--- src/rtl/alu_pkg.sv ---
// Shared ALU definitions: mode encodings, default widths, reserved-mode test.
package alu_pkg;

  localparam int DATA_W     = 32;
  localparam int REG_ADDR_W = 5;

  typedef enum logic [3:0] {
    ALU_ADD   = 4'b0000,
    ALU_SUB   = 4'b0001,
    ALU_AND   = 4'b0010,
    ALU_OR    = 4'b0011,
    ALU_XOR   = 4'b0100,
    ALU_NOT   = 4'b0101,
    ALU_SLL   = 4'b0110,
    ALU_SLA   = 4'b0111,
    ALU_SRL   = 4'b1000,
    ALU_SRA   = 4'b1001,
    ALU_ADDS2 = 4'b1010
  } alu_mode_e;

  localparam logic [3:0] ALU_MODE_MAX = 4'b1010;

  // Codes above the last defined mode are reserved.
  function automatic logic mode_reserved(input logic [3:0] m);
    return m > ALU_MODE_MAX;
  endfunction

endpackage

--- src/rtl/operand_fwd_mux.sv ---
// Priority operand resolver: r0, retiring ALU result, forward latch, register file.
module operand_fwd_mux #(
  parameter int DATA_W     = 32,
  parameter int REG_ADDR_W = 5
) (
  input  logic [REG_ADDR_W-1:0] src,
  input  logic [DATA_W-1:0]     reg_data,
  input  logic                  retire_wr,
  input  logic [REG_ADDR_W-1:0] retire_rd,
  input  logic [DATA_W-1:0]     retire_data,
  input  logic                  fvalid,
  input  logic [REG_ADDR_W-1:0] fdest,
  input  logic [DATA_W-1:0]     fdata,
  output logic [DATA_W-1:0]     result
);

  // First match wins; the retiring result beats the latch so same-edge updates are never stale.
  always_comb begin
    result = reg_data;
    if (src == '0)
      result = '0;
    else if (retire_wr && retire_rd == src)
      result = retire_data;
    else if (fvalid && fdest == src)
      result = fdata;
  end

endmodule

--- src/rtl/alu_issue.sv ---
// Execute-issue stage: resolves operands, holds one instruction driving the ALU,
// latches the last retiring result for forwarding, counts issued instructions.
module alu_issue #(
  parameter int DATA_W     = alu_pkg::DATA_W,
  parameter int REG_ADDR_W = alu_pkg::REG_ADDR_W,
  parameter int IMM_W      = 16,
  parameter int CNT_W      = 32
) (
  input  logic                  clk,
  input  logic                  rst,
  input  logic                  in_valid,
  output logic                  in_ready,
  input  logic [3:0]            in_mode,
  input  logic [REG_ADDR_W-1:0] in_rs,
  input  logic [REG_ADDR_W-1:0] in_rt,
  input  logic [DATA_W-1:0]     in_rs_data,
  input  logic [DATA_W-1:0]     in_rt_data,
  input  logic [IMM_W-1:0]      in_imm,
  input  logic                  in_use_imm,
  input  logic                  in_wr,
  input  logic [REG_ADDR_W-1:0] in_rd,
  output logic                  out_valid,
  input  logic                  out_ready,
  output logic [DATA_W-1:0]     operand1,
  output logic [DATA_W-1:0]     operand2,
  output logic [3:0]            mode,
  output logic                  en,
  input  logic [DATA_W-1:0]     alu_result,
  output logic                  out_wr,
  output logic [REG_ADDR_W-1:0] out_rd,
  output logic                  illegal,
  output logic [CNT_W-1:0]      issued_count
);
  import alu_pkg::*;

  typedef struct packed {
    logic [DATA_W-1:0]     op1;
    logic [DATA_W-1:0]     op2;
    logic [3:0]            mode;
    logic [REG_ADDR_W-1:0] rd;
    logic                  wr;
    logic                  ill;
  } ereg_t;

  logic                  e_valid;
  ereg_t                 e_q;
  logic                  f_valid;
  logic [REG_ADDR_W-1:0] f_dest;
  logic [DATA_W-1:0]     f_data;
  logic                  in_fire, out_fire, retire_wr;
  logic [DATA_W-1:0]     rs_val, rt_val, imm_ext;

  assign in_ready  = ~e_valid | out_ready;
  assign in_fire   = in_valid & in_ready;
  assign out_fire  = e_valid & out_ready;
  assign retire_wr = out_fire & out_wr;
  assign imm_ext   = {{(DATA_W-IMM_W){in_imm[IMM_W-1]}}, in_imm};

  operand_fwd_mux #(.DATA_W(DATA_W), .REG_ADDR_W(REG_ADDR_W)) u_rs_mux (
    .src(in_rs), .reg_data(in_rs_data),
    .retire_wr(retire_wr), .retire_rd(out_rd), .retire_data(alu_result),
    .fvalid(f_valid), .fdest(f_dest), .fdata(f_data), .result(rs_val)
  );

  operand_fwd_mux #(.DATA_W(DATA_W), .REG_ADDR_W(REG_ADDR_W)) u_rt_mux (
    .src(in_rt), .reg_data(in_rt_data),
    .retire_wr(retire_wr), .retire_rd(out_rd), .retire_data(alu_result),
    .fvalid(f_valid), .fdest(f_dest), .fdata(f_data), .result(rt_val)
  );

  // Output register: load on accept, empty on retire with nothing behind it.
  always_ff @(posedge clk or posedge rst) begin
    if (rst) begin
      e_valid <= 1'b0;
      e_q     <= '0;
    end else if (in_fire) begin
      e_valid  <= 1'b1;
      e_q.op1  <= rs_val;
      e_q.op2  <= in_use_imm ? imm_ext : rt_val;
      e_q.mode <= in_mode;
      e_q.rd   <= in_rd;
      e_q.wr   <= in_wr;
      e_q.ill  <= mode_reserved(in_mode);
    end else if (out_fire) begin
      e_valid <= 1'b0;
    end
  end

  // Forward latch: remember the last real register write that retired.
  always_ff @(posedge clk or posedge rst) begin
    if (rst) begin
      f_valid <= 1'b0;
      f_dest  <= '0;
      f_data  <= '0;
    end else if (retire_wr && out_rd != '0) begin
      f_valid <= 1'b1;
      f_dest  <= out_rd;
      f_data  <= alu_result;
    end
  end

  // Issue counter, wraps naturally.
  always_ff @(posedge clk or posedge rst) begin
    if (rst)          issued_count <= '0;
    else if (in_fire) issued_count <= issued_count + 1'b1;
  end

  assign out_valid = e_valid;
  assign operand1  = e_q.op1;
  assign operand2  = e_q.op2;
  assign mode      = e_q.mode;
  assign out_rd    = e_q.rd;
  assign illegal   = e_valid & e_q.ill;
  assign en        = e_valid & ~e_q.ill;
  assign out_wr    = e_valid & e_q.wr & ~e_q.ill;

endmodule

--- config.mk ---
export PLATFORM = ihp-sg13g2
export DESIGN_NAME = alu_issue
export DESIGN_NICKNAME = d
export VERILOG_FILES = /design/src/rtl/alu_pkg.sv /design/src/rtl/operand_fwd_mux.sv /design/src/rtl/alu_issue.sv
export SDC_FILE = /design/constraint.sdc
export NUM_CORES = 1
export LEC_CHECK = 0
export BUFFER_PORTS_ARGS = -buffer_cell sg13g2_buf_2
export CORE_AREA = 30 30 199 202
export CTS_BUF_LIST = sg13g2_buf_4 sg13g2_buf_8
export DETAILED_ROUTE_END_ITERATION = 6
export DIE_AREA = 0 0 229 232
export GPL_TIMING_DRIVEN = 1
export PLACE_DENSITY = 0.82
export SLEW_MARGIN = 10
export SYNTH_ARGS = -nofsm -noshare
export SYNTH_HDL_FRONTEND = slang
export SYNTH_SLANG_ARGS = --single-unit
--- constraint.sdc ---
create_clock -name clk -period 3.78 [get_ports clk]
set_input_delay 0.189 -clock clk [delete_from_list [all_inputs] [get_ports clk]]
set_output_delay 0.189 -clock clk [all_outputs]
set_load 0.03 [all_outputs]
==> results of run 1 <==
registers in the layout (all words and copies together), names as in the netlist:
signal	cells
out_rd	5
f_data	32
issued_count	32
f_valid	1
operand2	32
f_dest	5
out_valid	1
mode	4
operand1	32
e_q	2
worst max path at each step:
stage	to	cells past startpoint	slack, ns
finish	issued_count[27]	6	1.90
global placement	operand2[4]	8	2.02
floorplan	e_q[0]	1	0.89
CTS	issued_count[27]	6	1.93
detailed placement	operand2[9]	8	1.95
global route	issued_count[27]	6	1.75
cell families after synthesis:
group	count (synthesis)	synth area share, %
buffers and inverters	205	11.9
DFF	146	46.4
muxes	28	3.30
xor gates and xnor gates	52	4.90
and+or+nand+nor	280	17.6
AOI/OAI and AO/OA	244	15.9
cells in the mapped netlist:
cell / n
sg13g2_dfrbpq_1: 146
sg13g2_buf_2: 19
sg13g2_nand2_1: 81
sg13g2_buf_4: 11
sg13g2_mux2_1: 28
sg13g2_nor3_2: 2
sg13g2_nand2b_1: 22
sg13g2_buf_8: 14
sg13g2_or4_1: 2
sg13g2_nand2_2: 3
sg13g2_nor2_2: 2
sg13g2_and3_1: 45
sg13g2_or2_1: 3
sg13g2_a21oi_1: 33
sg13g2_buf_1: 107
sg13g2_xnor2_1: 38
sg13g2_and4_1: 4
sg13g2_nor2_1: 20
sg13g2_xor2_1: 14
sg13g2_nand3b_1: 1
sg13g2_and2_1: 5
sg13g2_nor3_1: 19
sg13g2_o21ai_1: 154
sg13g2_a21o_1: 14
sg13g2_dlygate4sd2_1: 3
sg13g2_a221oi_1: 28
sg13g2_nor4_1: 20
sg13g2_inv_1: 49
sg13g2_a21oi_2: 1
sg13g2_nand4_1: 28
sg13g2_nor4_2: 3
sg13g2_buf_16: 2
sg13g2_a22oi_1: 14
sg13g2_nor2b_1: 8
sg13g2_nand3_1: 12
worst max-delay path, cell delays in order, from the launching register on:
cell	delay (ns)
sg13g2_dfrbpq_1	0.22
sg13g2_and3_1	0.16
sg13g2_nand4_1	0.40
sg13g2_nor4_2	0.36
sg13g2_buf_1	0.23
sg13g2_nand4_1	0.21
sg13g2_xnor2_1	0.14
report_power, final:
group	switching [mW]	internal (mW)	total, mW
Combinational	0.688	0.411	1.10
Sequential	0.145	2.49	2.63
Clock	0.516	0.959	1.47
Total	1.35	3.86	5.21
layout make-up:
type | instances | share of cell area, %
Clock inverter | 14 | 0.422
Inverter | 49 | 1.48
Multi-Input combinational cell | 604 | 35.5
Sequential cell | 146 | 39.6
Clock buffer | 49 | 6.39
Timing Repair Buffer | 353 | 16.6
through the flow:
stage               cell area, sq um  setup WS [ns]  utilization (%)  hold slack, ns
finish                         18100           1.90             63.1          0.0500
global route                   18100           1.75             63.1          0.0278
CTS                            18100           1.93             63.1          0.0334
detailed placement             16800           1.95             58.8           0.273
global placement               16800           2.02             58.8           0.272
floorplan                      15400          0.894                -           0.260
per-layer routing:
layer,vias to the layer above,routed length (um),share of wire [%],track usage (%)
Metal1,3886,-,-,-
Metal2,3703,20100,48,23.8
Metal3,268,19400,46,16.9
Metal4,0,2240,5.4,0.748
Metal5,-,0,0,0
==> summary.txt, run 1 <==
Run status
  – Result of the run: finished, violations left
  – Violated checks: fanout limit

Yosys
  – Post-synthesis cell count: between 900 and 1000
  – Synth area leader: sg13g2_dfrbpq_1
  – Mean post-synth cell area: approximately 16 sq um
  – Netlist area before placement: approximately 15000 sq um
  – Syn nets: around 1100
  – Sequential cell area fraction in the yosys report: between 40 and 50%
  – Biggest area contributors in the synthesized netlist: sg13g2_dfrbpq_1 (46%), sg13g2_o21ai_1 (9.1%), sg13g2_buf_1 (5.0%), sg13g2_nand2_1 (3.8%), sg13g2_and3_1 (3.7%)
  – Post-synthesis sequential element count: 146
  – Count of different cell masters after synthesis: 35
  – Yosys Warn Count: 1
  – Top cell type's share of synthesized area: between 40% and 50%

Cells and area
  – Filler instances: between 1000 and 1500
  – Final layout net count: about 1300
  – Count of inserted antenna diode cells: 0
  – FF+latch area: between 7000 and 8000 sq um
  – Count of non-filler cells in the finished layout: 1215
  – Fraction of layout instances using a drive strength above 1: roughly 25%
  – Area taken by multi-input logic gates: 6420 sq um
  – Commonest non-fill, non-tap cell in the layout: sg13g2_buf_2
  – Commonest non-fill, non-tap cells in the layout: sg13g2_buf_2 (246), sg13g2_o21ai_1 (154), sg13g2_dfrbpq_1 (146), sg13g2_buf_1 (107), sg13g2_nand2_1 (81)
  – Area growth, synth to finish: 17.3%

Clock network
  – Num CTS Buffers: just under 50
  – Buffer type at the clock tree root: sg13g2_buf_8
  – CTS Hold Buffers Added: 0
  – Post-CTS setup buffer count: 0
  – Resize count post-CTS: 0
  – CTS H-tree depth: 5
  – Buffer depth of the longest clock path: 3
  – Reg clk slew, reported paths: about 0.03 ns
  – CTS tree: done
  – Count of clock tree sinks: 146
  – Source-to-sink clock delay at the later pin of the worst-skew pair: a little over 0.3 ns

Drt
  – Routed via count: 7857
  – Detailed Route WL: around 42000 um
  – DRT iter0 DRCs: approximately 470
  – Detailed-route vias per instance: ~6.5
  – Drt pass-1 iters: 5
  – Number of remaining DRC errors: 0
  – Routed wirelength normalized by instance count: about 34 um
  – Antenna Violating Nets Remaining: 0

Run
  – Count of max-cap constraint violations: 0

STA
  – Number of max-fanout violations in the final report: 1
  – Max Clk Rate: 532 MHz
  – Final number of max-transition violations: 0
  – Final-report setup violation count: 0
  – Worst Clk Skew: 0.0132 ns
  – Transition time at the pin with the least slew margin: around 0.50 ns
  – Setup repair after global routing missed its margin: no
  – Clock period minus final worst setup slack: 1.88 ns
  – Final sum of negative setup slack: 0 ns
  – Final cycle utilization of the critical path: between 40 and 50%
  – Max_slew headroom: 80.1%
  – Fin. Hold Viols: 0

Die
  – Die width: roughly 230 um
  – Die area: 53100 sq um
  – Die height: around 230 um
  – # rows: 45
  – Tap cells: 0
  – Core area: between 20000 and 30000 sq um
  – Ports placed on the boundary: around 250
  – Effective utilization at floorplan: between 50% and 60%

Setup path
  – Reg2reg start: issued_count[0]
  – CP startpoint: issued_count[0]
  – Startpoint Class: flop
  – Capture instance of the worst register-to-register path: issued_count[27]
  – R2r setup slk: ~1.9 ns
  – Worst setup path class: flop to flop
  – Critical path capture point type: flop
  – Critical Path AT: a little over 2 ns
  – Worst endpoint required time: between 3 and 4 ns
  – Maximum fanout encountered on the critical timing path: 8
  – Count of cells along the worst register-to-register path: 6

Worst hold path
  – Type of the worst min-delay path: input pin to flop
  – Endpoint of the worst hold-timing path: f_data[27]
  – Launch instance of the worst min-delay path: alu_result[27]
  – Hold path cells: 3

Pwr
  – Power, Total: around 5.2 mW
  – Worst VDD drop: between 5000 and 6000 uV
  – Pleak: 780 nW
  – Ratio of total power to cell area: between 200 and 300 nW/um^2

Placed design
  – Placed wire-length estimate: roughly 34000 um
  – GPL Wtd Cong: between 0.5 and 0.6
  – Total of buffers placed on input and output ports: about 250
  – Placed Cells: about 1200

GRT
  – Vias in the first global route: roughly 8000
  – First-pass GRT wire length: 60300 um
  – Overflow left after global routing: 0
  – All-layer global routing usage: between 10% and 20%
  – Initial antenna violation count: 0
  – Pin count of the biggest net entering global routing: 17
(Power assumes the default switching activity.)
==> run 2: changes to the inputs <==
--- a/config.mk
+++ b/config.mk
@@ -5,13 +5,14 @@
 export SDC_FILE = /design/constraint.sdc
 export NUM_CORES = 1
 export LEC_CHECK = 0
+export ABC_AREA = 1
 export BUFFER_PORTS_ARGS = -buffer_cell sg13g2_buf_2
-export CORE_AREA = 30 30 199 202
+export CORE_AREA = 30 30 205 208
 export CTS_BUF_LIST = sg13g2_buf_4 sg13g2_buf_8
 export DETAILED_ROUTE_END_ITERATION = 6
-export DIE_AREA = 0 0 229 232
+export DIE_AREA = 0 0 235 238
 export GPL_TIMING_DRIVEN = 1
-export PLACE_DENSITY = 0.82
+export PLACE_DENSITY = 0.78
 export SLEW_MARGIN = 10
 export SYNTH_ARGS = -nofsm -noshare
 export SYNTH_HDL_FRONTEND = slang
==> constraint.sdc (replaced) <==
create_clock -name clk -period 1.58 [get_ports clk]
set_input_delay 0.079 -clock clk [delete_from_list [all_inputs] [get_ports clk]]
set_output_delay 0.079 -clock clk [all_outputs]
set_load 0.03 [all_outputs]
==> run 2 against run 1 <==
The run still ends with fanout limit unresolved. Combinational power is 99% higher. Routed wire length increased by 0.16%. Sequential power rose by 140%. Highest routed layer is now Metal5. Sequential cell count is the same. First-iteration DRC count up 4.1%. Global-route usage shrank 0.59 points. Register-to-register slack got worse by 1.8 ns. Area after synthesis shrank 4.7%. Sequential share of layout area decreased by 1.7 points. Clock skew shrank 0.0013 ns. Utilization shrank 2.2 points. Die area increased by 5.3%.
==> summary.txt, run 2 <==
Setup path
  – Worst setup path class: input pin to flop
  – Critical path capture point type: flop
  – Peak per-stage delay on the critical path: 0.39 ns (about the same)
  – Capture instance of the worst register-to-register path: e_q[0]
  – Crit path cell chain: dlygate4sd3_1, buf_2, inv_2, nand2_2, nand2_2, inv_8, buf_1, nand2_1, o21ai_1, dlygate4sd3_1
  – R2r setup slk: 0.13 ns (-1.77 ns)
  – Worst endpoint required time: 1.77 ns (-2.17 ns)
  – Reg2reg start: out_valid
  – Highest-delay cell along the critical path: sg13g2_dlygate4sd3_1
  – Maximum fanout encountered on the critical timing path: 8 (unchanged)
  – Critical Path AT: 1.65 ns (-0.39 ns)
  – Startpoint Class: input pin
  – Count of cells along the worst register-to-register path: 7 (+1)

Run status
  – Violated checks: fanout limit
  – Result of the run: finished, violations left

GRT
  – First-pass GRT wire length: 60200 um (about the same)
  – Initial antenna violation count: 0 (unchanged)
  – Pin count of the biggest net entering global routing: 17 (unchanged)
  – Overflow left after global routing: 0 (unchanged)
  – Vias in the first global route: 7956 (-0.51%)
  – All-layer global routing usage: 9.60% (-0.59 points)

Cells and area
  – Area taken by multi-input logic gates: 6130 sq um (-4.5%)
  – Count of non-filler cells in the finished layout: 1388 (+14%)
  – Commonest non-fill, non-tap cells in the layout: sg13g2_nand2_1 (287), sg13g2_buf_2 (260), sg13g2_dfrbpq_1 (146), sg13g2_a21oi_1 (128), sg13g2_buf_1 (100)
  – Final layout net count: 1513 (+13%)
  – Count of inserted antenna diode cells: 0 (unchanged)
  – Commonest non-fill, non-tap cell in the layout: sg13g2_nand2_1
  – FF+latch area: 7150 sq um (unchanged)
  – Filler instances: 1635 (+11%)
  – Area growth, synth to finish: 28.8%
  – Fraction of layout instances using a drive strength above 1: 25.3% (+0.10 points)

Clock network
  – Buffer type at the clock tree root: sg13g2_buf_8
  – Count of clock tree sinks: 146 (unchanged)
  – Buffer depth of the longest clock path: 3 (unchanged)
  – CTS tree: done
  – Reg clk slew, reported paths: 0.03 ns (about the same)
  – Num CTS Buffers: 49 (unchanged)
  – CTS H-tree depth: 5 (unchanged)
  – Source-to-sink clock delay at the later pin of the worst-skew pair: 0.31 ns (about the same)

Placed design
  – Placed wire-length estimate: 32500 um (-5.3%)
  – Total of buffers placed on input and output ports: 246 (unchanged)
  – Worst slack at placement: 0.107 ns (-1.84 ns)
  – GPL Wtd Cong: 0.580 (-1.5%)
  – Placed Cells: 1276 (+11%)

Drt
  – Detailed-routing wirelength on Metal2: 21600 um (+7.6%)
  – DRT iter0 DRCs: 487 (+4.1%)
  – Antenna Violating Nets Remaining: 0 (unchanged)
  – Total length of routed Metal4 wires: 1880 um (-16%)
  – Routed via count: 8120 (+3.3%)
  – DR top layer: Metal5
  – Detailed Route WL: 41800 um (+0.16%)
  – Detailed-route vias per instance: 5.85 (-9.5%)
  – Routed wirelength normalized by instance count: 30.1 um (-12%)
  – Metal3 WL post-DR: 18300 um (-5.7%)
  – Drt pass-1 iters: 4 (-1)
  – Number of remaining DRC errors: 0 (unchanged)

Yosys
  – Count of different cell masters after synthesis: 33 (-5.7%)
  – Mean post-synth cell area: 14.1 sq um (-13%)
  – Area share of and/or/nand/nor cells after synthesis: 24.7% (+7.1 points)
  – Complex-gate fraction of the synthesized area: 12.8% (-3.1 points)
  – Sequential cell area fraction in the yosys report: 48.7% (+2.3 points)
  – Share of synthesized area spent on multiplexers: 0.494% (-2.8 points)
  – Yosys Warn Count: 1 (unchanged)
  – Top cell type's share of synthesized area: 48.7% (+2.3 points)
  – Netlist area before placement: 14700 sq um (-4.7%)
  – Area share of xor/xnor cells in the synthesized design: 3.66% (-1.2 points)
  – Biggest area contributors in the synthesized netlist: sg13g2_dfrbpq_1 (49%), sg13g2_nand2_1 (14%), sg13g2_a21oi_1 (7.9%), sg13g2_buf_1 (5.7%), sg13g2_o21ai_1 (4.4%)
  – Most numerous cell types in the synthesized netlist: sg13g2_nand2_1 (287), sg13g2_dfrbpq_1 (146), sg13g2_a21oi_1 (128)
  – Post-synthesis sequential element count: 146 (unchanged)
  – Syn nets: 1181 (+8.2%)
  – Post-synthesis cell count: 1044 (+9.3%)
  – Synth area leader: sg13g2_dfrbpq_1
  – Main synth FF type: sg13g2_dfrbpq_1
  – Combinational family with the most area after synthesis: simple AND/OR/NAND/NOR gates
  – Most instantiated library cell after synthesis: sg13g2_nand2_1

STA
  – Final number of max-transition violations: 0 (unchanged)
  – Final cycle utilization of the critical path: 92.8%
  – Fin. Hold Viols: 0 (unchanged)
  – Final-report setup violation count: 0 (unchanged)
  – Final sum of negative setup slack: 0 ns (unchanged)
  – Number of max-fanout violations in the final report: 1 (unchanged)
  – Transition time at the pin with the least slew margin: 0.255 ns (-0.243 ns)
  – Setup slack after layout: 0.114 ns (-1.79 ns)
  – Setup repair after global routing missed its margin: no
  – Clock period minus final worst setup slack: 1.47 ns
  – Max Clk Rate: approximately 700 MHz
  – Max_slew headroom: 89.8% (+9.7 points)
  – Worst Clk Skew: 0.0119 ns (-0.00133 ns)

Die
  – Ports placed on the boundary: 247 (unchanged)
  – Die height: 238 um (+2.6%)
  – Die area: 55900 sq um (+5.3%)
  – # rows: 47 (+4.4%)
  – Effective utilization at floorplan: 47.3% (-6.5 points)
  – Tap cells: 0 (unchanged)
  – Core area: 31000 sq um (+8.3%)
  – Die width: 235 um (+2.6%)

Pwr
  – Power, Total: 12.0 mW (+130%)
  – Worst VDD drop: 9520 uV (+80%)
  – Pleak: 898 nW (+15%)
  – Ratio of total power to cell area: 634 nW/um^2 (+120%)

Worst hold path
  – Type of the worst min-delay path: input pin to flop
  – Hold path cells: 3 (unchanged)
  – Endpoint of the worst hold-timing path: f_data[19]
  – Launch instance of the worst min-delay path: alu_result[19]

Run
  – Count of max-cap constraint violations: 0 (unchanged)
==> run 2: timing repair <==
action	CTS	global route
setup buffers	0	7
hold buffers	41	1
resized for setup	0	3
endpoints found under the hold margin	41	1
endpoints found under the setup margin	0	15
==> run 2: layout make-up <==
type / instances / share of cell area (%)
Multi-Input combinational cell: 700 / 32.4
Sequential cell: 146 / 37.8
Timing Repair Buffer: 415 / 21.3
Inverter: 64 / 1.94
Clock inverter: 14 / 0.403
Clock buffer: 49 / 6.11
==> run 2: logic make-up (layout without fill, tap and decap cells) <==
logic type / after synthesis / count (layout)
multiplexers: 4 / 4
AO/OA/AOI/OAI: 205 / 205
XOR/XNOR: 37 / 37
flip-flops: 146 / 146
buffers and inverters: 198 / 542
AND/OR/NAND/NOR: 454 / 454
==> run 2: power by group <==
group	switching, mW	internal [mW]	total (mW)
combinational	1.33	0.865	2.19
clock	1.23	2.29	3.52
sequential	0.361	5.91	6.27
total	2.92	9.07	12.0
==> run 2: worst max path at each step <==
stage | start | end | slack [ns] | cells past startpoint
finish | out_ready | e_q[0] | 0.11 | 10
global route | f_dest[0] | operand1[26] | 0.002 | 11
CTS | f_dest[0] | operand2[21] | 0.08 | 13
detailed placement | f_dest[0] | operand2[21] | 0.11 | 12
global placement | out_valid | operand2[25] | 0.15 | 10
floorplan | rst | e_q[0] | 0.02 | 1
==> run 2: metrics by stage <==
stage | hold slack (ns) | utilization, % | cell area (sq um)
after floorplan | 0.193 | - | 14700
after detailed placement | 0.258 | 54.4 | 16900
final | 0.0130 | 60.9 | 18900
after global routing | 0.00408 | 60.9 | 18900
after global placement | 0.259 | 54.4 | 16900
after CTS | 0.00181 | 60.6 | 18800
==> run 2: worst max-delay path: cells and delay by family <==
kind,cells,cell delay (ns)
buffers and inverters,6,1.11
AO/OA/AOI/OAI,1,0.12
AND/OR/NAND/NOR,3,0.35
==> run 2: per-layer routing <==
layer   GRT usage (%)  vias to the layer above
Metal1              -                     4073
Metal2           24.0                     3766
Metal3           15.1                      277
Metal4          0.245                        4
Metal5              0                        -
